**src/rtl/data_lsu.sv**
```systemverilog
// data_lsu: one-at-a-time LD/ST/SWAP/FADD initiator for the data memory port; LSU_BOUNDS_CHECK_EN adds an upper-address error check.
// Latency: response 2 cycles after accept for LD/ST, 3 for SWAP/FADD; resp_ready low stalls in RESP with memory untouched.
module data_lsu #(
  parameter int ADDR_W = 16,
  parameter int DATA_W = 16,
  parameter int MEM_AW = 8
) (
  input  logic              clk,
  input  logic              rst_n,
  input  logic              req_valid,
  output logic              req_ready,
  input  logic [1:0]        req_op,
  input  logic [ADDR_W-1:0] req_base,
  input  logic [ADDR_W-1:0] req_offset,
  input  logic [DATA_W-1:0] req_wdata,
  output logic              resp_valid,
  input  logic              resp_ready,
  output logic [DATA_W-1:0] resp_data,
  output logic              resp_err,
  output logic [ADDR_W-1:0] mem_access_addr,
  output logic [DATA_W-1:0] mem_writ_data,
  output logic              mem_writ_en,
  input  logic [DATA_W-1:0] mem_rea_data
);

  localparam logic [1:0] OP_LD   = 2'b00;
  localparam logic [1:0] OP_ST   = 2'b01;
  localparam logic [1:0] OP_SWAP = 2'b10;
  localparam logic [1:0] OP_FADD = 2'b11;

  typedef enum logic [1:0] {S_IDLE, S_ACCESS, S_WRITE, S_RESP} state_t;

  typedef struct packed {
    logic [1:0]        op;
    logic [ADDR_W-1:0] addr;
    logic [DATA_W-1:0] wdata;
  } req_t;

  if (MEM_AW > ADDR_W) begin : g_bad_cfg
    $error("data_lsu: MEM_AW must not exceed ADDR_W");
  end

  state_t            state, state_nxt;
  req_t              req_q;
  logic [DATA_W-1:0] rdata_q;
  logic [DATA_W-1:0] wd_hold_q;
  logic [DATA_W-1:0] wr_val;
  logic              accept;
  logic              oob;

  assign accept = req_valid && req_ready;

`ifdef LSU_BOUNDS_CHECK_EN
  logic err_q;

  assign oob = |req_q.addr[ADDR_W-1:MEM_AW];

  always_ff @(posedge clk or negedge rst_n) begin
    if (!rst_n) begin
      err_q <= 1'b0;
    end else if (accept) begin
      err_q <= 1'b0;
    end else if (state == S_ACCESS && oob) begin
      err_q <= 1'b1;
    end
  end

  assign resp_err = err_q;
`else
  // Upper address bits pass through; memory ignores them and aliases.
  assign oob      = 1'b0;
  assign resp_err = 1'b0;
`endif

  // State register
  always_ff @(posedge clk or negedge rst_n) begin
    if (!rst_n) begin
      state <= S_IDLE;
    end else begin
      state <= state_nxt;
    end
  end

  // Next-state logic
  always_comb begin
    state_nxt = state;
    case (state)
      S_IDLE: begin
        if (accept) state_nxt = S_ACCESS;
      end
      S_ACCESS: begin
        if (oob || req_q.op == OP_LD || req_q.op == OP_ST) begin
          state_nxt = S_RESP;
        end else begin
          state_nxt = S_WRITE;
        end
      end
      S_WRITE: state_nxt = S_RESP;
      S_RESP: begin
        if (resp_ready) state_nxt = S_IDLE;
      end
      default: state_nxt = S_IDLE;
    endcase
  end

  // Output decode; req_ready is gated by rst_n so it reads 0 throughout reset
  always_comb begin
    req_ready   = 1'b0;
    resp_valid  = 1'b0;
    mem_writ_en = 1'b0;
    case (state)
      S_IDLE:   req_ready   = rst_n;
      S_ACCESS: mem_writ_en = (req_q.op == OP_ST) && !oob;
      S_WRITE:  mem_writ_en = 1'b1;
      S_RESP:   resp_valid  = 1'b1;
      default:  ;
    endcase
  end

  always_comb begin
    wr_val = req_q.wdata;
    if (state == S_WRITE && req_q.op == OP_FADD) begin
      wr_val = rdata_q + req_q.wdata;
    end
  end

  always_ff @(posedge clk or negedge rst_n) begin
    if (!rst_n) begin
      req_q     <= '0;
      rdata_q   <= '0;
      wd_hold_q <= '0;
    end else begin
      if (accept) begin
        req_q.op    <= req_op;
        req_q.addr  <= req_base + req_offset;
        req_q.wdata <= req_wdata;
      end
      if (state == S_ACCESS) begin
        if (oob || req_q.op == OP_ST) begin
          rdata_q <= '0;
        end else begin
          rdata_q <= mem_rea_data;
        end
      end
      if (mem_writ_en) begin
        wd_hold_q <= wr_val;
      end
    end
  end

  // Address and write data hold their last driven value between operations
  assign mem_access_addr = req_q.addr;
  assign mem_writ_data   = mem_writ_en ? wr_val : wd_hold_q;
  assign resp_data       = rdata_q;

endmodule

```
**config.mk**
```make
export PLATFORM = ihp-sg13g2
export DESIGN_NAME = data_lsu
export DESIGN_NICKNAME = d
export VERILOG_FILES = /design/src/rtl/data_lsu.sv
export SDC_FILE = /design/constraint.sdc
export NUM_CORES = 1
export LEC_CHECK = 0
export ABC_AREA = 1
export BUFFER_PORTS_ARGS = -buffer_cell sg13g2_buf_4
export CAP_MARGIN = 20
export CORE_ASPECT_RATIO = 1.2
export CORE_MARGIN = 25
export CORE_UTILIZATION = 55
export CTS_BUF_LIST = sg13g2_buf_4 sg13g2_buf_8
export CTS_CLUSTER_DIAMETER = 40
export DETAILED_ROUTE_END_ITERATION = 6
export HOLD_SLACK_MARGIN = 0.08
export PLACE_DENSITY = 0.95
export REMOVE_ABC_BUFFERS = 1
export SYNTH_ARGS = -nofsm -noshare
export SYNTH_HDL_FRONTEND = slang
export SYNTH_SLANG_ARGS = --single-unit
```
**constraint.sdc**
```tcl
create_clock -name clk -period 2.3 [get_ports clk]
set_input_delay 0.345 -clock clk [delete_from_list [all_inputs] [get_ports clk]]
set_output_delay 0.345 -clock clk [all_outputs]
set_load 0.03 [all_outputs]
```
==> metrics, run 1 <==
initial antenna violation count=0; post-DR vias/cell=5.93; status=complete, but fails checks; crit path launch type=flip-flop; failing checks=max-fanout violations, negative setup slack; Post-Route WL=19,100 um; top cell type by total area after synthesis=dfrbpq_1; P&R area growth vs syn=36.5%; Crit. End Element=output port; via count=4,290; CTS Root Cell=buf_4; die area=27,300 um2; clock insertion delay at the later pin of the skew report=330 ps; CP cell instances=nand2_2 > o21ai_1 > nand2_2 > nand2_2 > nand2_2 > nand3_1 > nand3_1 > buf_1 > nand2_2 > nand3_1 > nand2_2 > nand3_1 > nand2_2 > nand2_2 > nand2_2 > nand2_2 > nand2_2 > nand2_2 > nand2_2 > nand3_1 > nand2_1 > nand3_1 > nand2_2 > buf_8; Hold Vio Cnt, Final=0; Synth Flop Type=dfrbpq_1; max incr delay on CP=190 ps; Mapped Cells=523; Seq cells post-synth=68; RSZ-0062 raised after global routing=true; Final #Nets=783; share of cells above drive strength 1=0.261; WL per Instance=26.4 um; Final Core Density=0.789; Hold WC Path Type=input pin to flip-flop; Slew Viols, Final=0; CP Max Fanout=2; required time at the worst-slack endpoint=1960 ps; most frequent cells in the layout=118 x buf_4, 84 x nand2_1, 79 x buf_1, 76 x inv_1, 62 x dfrbpq_1; commonest non-fill, non-tap cell in the layout=buf_4; main area contributors after synthesis=dfrbpq_1 46%, nand2_1 8.9%, a21oi_1 6.3%, o21ai_1 5.2%, inv_1 4.8%; core footprint=12,600 um2; n_taps=0; synthesized area per cell=13.9 um2; gr usage total=0.0973; Num CTS Buffers=17; Rows=32; Cell variety after synth=27; first-pass GRT wire length=29,400 um; Final period util=1.13; final instance area=9940 um2; chip width=155 um; DP HPWL=14,000 um; leakage=256 nW; CP max stage cell=dfrbpq_2; DRT Pass-1 Iters=4; worst slew pin tran=369 ps; number of remaining DRC errors=0; initial core utilization=0.578; Sink Count=68; ANT nets after route=0; fillers=504; sequential area share after synthesis=0.457; Final min period=2600 ps; ANT cells=0; maximum vdd drop=0.0171 V; Critical Path Most Common Cell=nand2_2; RePlAce Congestion=0.562; placed inst area=9020 um2; Final Setup Violations=8; H-tree depth=4; pins over their fanout limit=1; violation count after the first detailed-route iteration=401; Synth Warn #=1; max_cap viols=0; clock tree buffer depth=2; setup ws final=-299 ps; Hold Buf Count CTS=0; Ports=122; Setup CP Type=flip-flop to output port; chip height=176 um; pwr dens=719 nW/um2; clk slew on worst S/H paths=30 ps; skew final=4.98 ps; vias in the first global route=4,170; Cell Area, Synth=7290 um2; IO buf count=120; Peak Freq=385 MHz; GRT overflow=0; Slew HR=0.853; critical path arrival=2250 ps; Synth top area share=0.457; largest net degree at the start of global routing=17; CTS tree=done
## sequential cells by signal, summed over array words and instances (netlist names)
register         cells
resp_data           16
mem_access_addr     16
req_q               18
state                2
wd_hold_q           16
## final timing paths
| check | start | to | slack [ps] | depth (start not counted) |
|---|---|---|---|---|
| worst max-delay path | req_q[0] | mem_writ_data[15] | -300 | 24 |
| worst min-delay path | mem_rea_data[9] | resp_data[9] | 180 | 3 |
| worst max register to register | req_q[0] | wd_hold_q[15] | 280 | 24 |
| worst min register to register | mem_access_addr[0] | mem_access_addr[0] | 300 | 2 |
| max in group asynchronous | rst_n | req_q[13] | 1030 | 6 |
| min in group asynchronous | rst_n | resp_data[0] | 440 | 2 |
## routing by layer
layer	routed length [um]	GRT usage	part of all wire	vias up
Metal4	1680	0.0120	0.088	2
Metal5	19	0	0.00099	-
Metal3	7560	0.133	0.40	253
Metal1	-	-	-	2101
Metal2	9850	0.261	0.52	1934
## cells by family after synthesis
family                 Yosys count  synth area share
AND/OR/NAND/NOR                221             0.258
XOR/XNOR                        26            0.0518
AO/OA/AOI/OAI                  100             0.126
multiplexers                     8            0.0199
buffers and inverters           99            0.0859
other                            1          0.000996
flip-flops                      68             0.457
## cell usage after synthesis (3+ instances only)
cell and n:
nand2b_1 7, nor2b_1 5, nor2_1 39, nand3b_1 4
a21oi_1 51, or2_1 5, inv_1 64, o21ai_1 42
a22oi_1 6, xnor2_1 12, nand3_1 38, dfrbpq_1 68
nand2_2 21, xor2_1 14, buf_4 3, nand2_1 89
mux2_1 8, buf_1 29, nand2b_2 9
## stage by stage
stage          hold WS (ps)  setup slack [ps]  cells  setup TNS [ps]  total power, mW
2_1_floorplan           279             -48.3    490           -65.4             4.41
3_5_place_dp            287             -10.6    645           -10.6             5.66
6_report                183              -299    723           -1690             7.15
5_1_grt                 164              -467    723           -2860             7.57
4_1_cts                 169              -178    732           -1160             6.95
3_3_place_gp            284               137    645               0             5.53
## cell type report
class	count	area (um2)	share of cell area
flip-flops and latches	68	3340	0.336
inverters	66	363	0.0365
tie cells	1	7.26	0.000730
clock inverters	12	65.3	0.00657
clock buffers	17	392	0.0394
multi-input cells	355	3360	0.338
repair buffers	204	2420	0.243
## what timing repair did
item,CTS,global route
setup buffers,59,16
pin swaps,11,14
gates resized for setup,15,10
hold endpoints to repair,0,0
setup endpoints to repair,6,10
cloned,0,0
## critical path: cells and delay by family, from the launching register on
family	cells	cell delay, ps
DFF	1	190
AOI/OAI and AO/OA	1	150
and+or+nand+nor	21	1390
buffers and inverters	2	190
## power by group
part	total [mW]	internal, mW	switching [mW]
sequential	2.66	2.41	0.243
combinational	3.62	1.53	2.09
clock	0.879	0.539	0.340
total	7.15	4.48	2.67
No activity file was read; power rests on OpenSTA's default activity.
==> run 2: changes to the inputs <==
Settings changed: GPL_TIMING_DRIVEN set to 0, PLACE_DENSITY 0.95 to 0.84, SKIP_CTS_REPAIR_TIMING set to 1.
==> run 2 against run 1 <==
The run still ends with max-fanout violations, negative setup slack unresolved; sequential share of layout area up 0.62 points; sequential power about the same; register-to-register slack got worse by 70 ps; via count down 7.3%; worst hold slack lost 11 ps; wire length down 9.0%; power decreased by 4.8%; clock power is 0.6% higher; critical endpoint is now mem_writ_data[14]; highest routed layer unchanged.
==> metrics, run 2 (synthesis gave the netlist of run 1 again) <==
Sink Count=68; gr usage total=0.0868; Num CTS Buffers=17; maximum vdd drop=0.00905 V; chip width=155 um; core footprint=12,600 um2; crit path launch type=flip-flop; skew final=3.69 ps; Peak Freq=372 MHz; initial antenna violation count=0; IO buf count=120; worst slew pin tran=243 ps; first-pass GRT wire length=26,100 um; GRT overflow=0; clock insertion delay at the later pin of the skew report=340 ps; pwr dens=698 nW/um2; setup ws final=-390 ps; placed cells=648; share of cells above drive strength 1=0.274; failing checks=max-fanout violations, negative setup slack; ANT nets after route=0; Final min period=2690 ps; Final #Nets=762; post-DR vias/cell=5.67; Post-Route WL=17,400 um; pins over their fanout limit=1; final instance area=9760 um2; Slew Viols, Final=0; RSZ-0062 raised after global routing=true; violation count after the first detailed-route iteration=293; multi-input logic area=3350 um2; CP max stage cell=dfrbpq_2; Hold Vio Cnt, Final=0; Worst Hold Slack=172 ps; critical path depth=22; commonest non-fill, non-tap cell in the layout=buf_4; Largest register FFs=18; Critical Path Most Common Cell=nand2_2; ANT cells=0; Crit. End Element=output port; CTS Root Cell=buf_4; cells on worst reg2reg path=22; Total Power=6.81 mW; chip height=176 um; via count=3,978; fillers=576; max_cap viols=0; Post-Layout Cell Count=702; Reg area=3340 um2; Rows=32; most flop-heavy register=req_q; Setup CP Type=flip-flop to output port; clock tree buffer depth=2; largest net degree at the start of global routing=17; required time at the worst-slack endpoint=1960 ps; leakage=254 nW; die area=27,300 um2; P&R area growth vs syn=34.0%; RePlAce Congestion=0.546; CP Max Fanout=3; Final Core Density=0.775; Slew HR=0.903; Hold WC Path Type=input pin to flip-flop; n_taps=0; placed inst area=9040 um2; number of remaining DRC errors=0; Hold Path Cell Cnt=3; CTS tree=done; Final Setup Violations=6; Final period util=1.17; Place WS=-501 ps; status=complete, but fails checks; setup TNS=-1230 ps; critical path arrival=2340 ps; DRT Pass-1 Iters=5; most frequent cells in the layout=121 x buf_4, 83 x nand2_1, 75 x inv_1, 62 x dfrbpq_1, 55 x buf_1; CP Buf/Inv Count=1; H-tree depth=4; vias in the first global route=3,883; DP HPWL=13,800 um; clk slew on worst S/H paths=30 ps; initial core utilization=0.578; Ports=122; CP cell instances=nor2_2 > o21ai_1 > nand2_2 > nand2_2 > nand2_2 > nand3_1 > nand3_1 > nand2_2 > nand2b_2 > nand2b_2 > nand3b_1 > nand2b_2 > nand3_1 > nand2b_2 > nand3_1 > nand2b_2 > nand2_2 > nand2_2 > nand2_2 > o21ai_1 > nand2_2 > buf_8; WL per Instance=24.8 um; max incr delay on CP=200 ps; CP top delay family=simple AND/OR/NAND/NOR gates
[run 2: tightest hold or removal path, cell delays in order]
cell and delay (ps):
buf_4 60, nand3_1 40, o21ai_1 40
[run 2: power by group]
group | internal, mW | switching (mW)
clock network | 0.540 | 0.344
logic | 1.38 | 1.90
registers | 2.41 | 0.231
total | 4.33 | 2.48
[run 2: area by class of cell]
type                    instances  area share
repair buffers                183       0.230
clock inverters                12     0.00669
inverters                      66      0.0374
clock buffers                  17      0.0401
tie cells                       1    0.000743
flip-flops and latches         68       0.342
multi-input cells             355       0.343
[run 2: layer usage]
metal   up-vias  wire length, um  track usage
Metal1     2061                -            -
Metal2     1740             8980        0.218
Metal3      175             7590        0.135
Metal4        2              826      0.00366
Metal5        -                3            0
[run 2: final timing paths]
check | start | endpoint | slack [ps]
setup / recovery | resp_data[1] | mem_writ_data[14] | -390
hold / removal | mem_rea_data[3] | resp_data[3] | 170
setup reg to reg | resp_data[1] | wd_hold_q[14] | 210
hold reg to reg | mem_access_addr[14] | mem_access_addr[14] | 300
max in group asynchronous | rst_n | req_q[3] | 1470
min in group asynchronous | rst_n | wd_hold_q[6] | 230
==> run 3: changes to the inputs <==
Settings changed: SETUP_SLACK_MARGIN set to 0.1.
==> run 3 against run 2 <==
The flow still finishes with violations (max-fanout violations, negative setup slack); maximum frequency down 0.57%; power up 0.52%; register-to-register slack worse by 20 ps; first-iteration DRC count up 14%; wire length about the same; core utilization up 0.23 points; sequential power about the same; global-route usage unchanged; clock power about the same; critical path depth unchanged; critical path type unchanged.
==> metrics, run 3 (synthesis gave the netlist of run 1 again) <==
first-pass GRT wire length=26,100 um; flop2flop setup slack=190 ps; chip height=176 um; core footprint=12,600 um2; max_cap viols=0; Hold Path Cell Cnt=3; Critical Path Most Common Cell=nand2_2; Rows=32; setup TNS=-1330 ps; Final Core Density=0.777; most flop-heavy register=req_q; CP Buf/Inv Count=1; final instance area=9790 um2; post-DR vias/cell=5.60; share of cells above drive strength 1=0.280; status=complete, but fails checks; Ports=122; DP HPWL=13,800 um; failing checks=max-fanout violations, negative setup slack; fillers=572; top layer in use=Metal5; number of remaining DRC errors=0; Hold WC Path Type=input pin to flip-flop; clock tree buffer depth=2; CP max stage cell=dfrbpq_2; initial antenna violation count=0; crit path launch type=flip-flop; Place WS=-501 ps; ANT cells=0; Final period util=1.18; Final #Nets=763; GRT overflow=0; Worst Hold End=resp_data[3]; Slew Viols, Final=0; cells on worst reg2reg path=22; P&R area growth vs syn=34.4%; clock insertion delay at the later pin of the skew report=340 ps; Crit. End Element=output port; required time at the worst-slack endpoint=1960 ps; r2r startpoint=resp_data[1]; CP Max Fanout=3; Total Power=6.85 mW; Setup CP Type=flip-flop to output port; CP cell instances=nor2_2 > o21ai_1 > nand2_2 > nand2_2 > nand2_2 > nand3_1 > nand3_1 > nand2_2 > nand2b_2 > nand2b_2 > nand3b_1 > nand2b_2 > nand3_1 > nand2b_2 > nand3_1 > nand2b_2 > nand2_2 > nand2_2 > nand2_2 > o21ai_1 > nand2_2 > buf_8; Peak Freq=370 MHz; ANT nets after route=0; die area=27,300 um2; setup ws final=-405 ps; gr usage total=0.0868; commonest non-fill, non-tap cell in the layout=buf_4; skew final=3.32 ps; Post-Route WL=17,400 um; via count=3,938; Final min period=2710 ps; leakage=253 nW; Final Setup Violations=7; Hold Vio Cnt, Final=0; initial core utilization=0.578; Setup crit start=resp_data[1]; hold path start=mem_rea_data[3]; clk slew on worst S/H paths=30 ps; H-tree depth=4; pwr dens=699 nW/um2; RSZ-0062 raised after global routing=true; worst slew pin tran=244 ps; largest net degree at the start of global routing=17; RePlAce Congestion=0.546; Num CTS Buffers=17; Largest register FFs=18; max incr delay on CP=200 ps; Slew HR=0.903; critical path arrival=2360 ps; CTS tree=done; vias in the first global route=3,883; Metal3 wire len=7600 um; most frequent cells in the layout=120 x buf_4, 83 x nand2_1, 75 x inv_1, 62 x dfrbpq_1, 52 x buf_1; maximum vdd drop=0.00913 V; placed inst area=9040 um2; DRT Pass-1 Iters=4; chip width=155 um; pins over their fanout limit=1; n_taps=0; wire length on Metal2=9080 um; violation count after the first detailed-route iteration=333; CTS Root Cell=buf_4; DR WL Metal4=723 um; CP top delay family=simple AND/OR/NAND/NOR gates; RR Endpoint=wd_hold_q[14]; Sink Count=68; IO buf count=120; WL per Instance=24.8 um
==> run 3: cell types whose count changed in the layout (fill, tap and decap cells not counted) <==
cell / delta
buf_1: -3
a21oi_1: -1
buf_8: +1
buf_2: +4
buf_4: -1
a21oi_2: +1
==> run 3: final cells by class <==
class | count | area, um2 | share of cell area
Multi-Input combinational cell | 355 | 3350 | 0.343
Tie cell | 1 | 7.26 | 0.000741
Clock inverter | 12 | 65.3 | 0.00667
Timing Repair Buffer | 184 | 2270 | 0.231
Clock buffer | 17 | 392 | 0.0400
Sequential cell | 68 | 3340 | 0.341
Inverter | 66 | 365 | 0.0372
==> run 3: tightest hold or removal path, cell delays in order <==
cell     delay (ps)
buf_4            60
nand3_1          40
o21ai_1          40
==> run 3: metal layers <==
layer | global-route usage | vias up
Metal5 | 0 | -
Metal4 | 0.00366 | 2
Metal3 | 0.135 | 143
Metal2 | 0.218 | 1732
Metal1 | - | 2061
==> run 3: where the power goes <==
part / total (mW) / internal [mW] / switching (mW)
Clock: 0.885 / 0.540 / 0.345
Sequential: 2.64 / 2.41 / 0.231
Combinational: 3.32 / 1.40 / 1.91
==> run 3: worst max-delay path by stage <==
stage | endpoint | slack, ps | depth (start not counted)
5_1_grt | mem_writ_data[14] | -580 | 22
3_5_place_dp | mem_access_addr[4] | -500 | 15
2_1_floorplan | mem_access_addr[12] | -50 | 6
4_1_cts | mem_writ_data[14] | -380 | 22
6_report | mem_writ_data[14] | -410 | 22
3_3_place_gp | mem_access_addr[12] | -770 | 7
==> run 3: stage by stage <==
| stage | hold WS, ps | std cells |
|---|---|---|
| after floorplan | 279 | 490 |
| after global placement | 283 | 610 |
| after detailed placement | 289 | 648 |
| after CTS | 160 | 677 |
| after global routing | 153 | 703 |
| final | 171 | 703 |
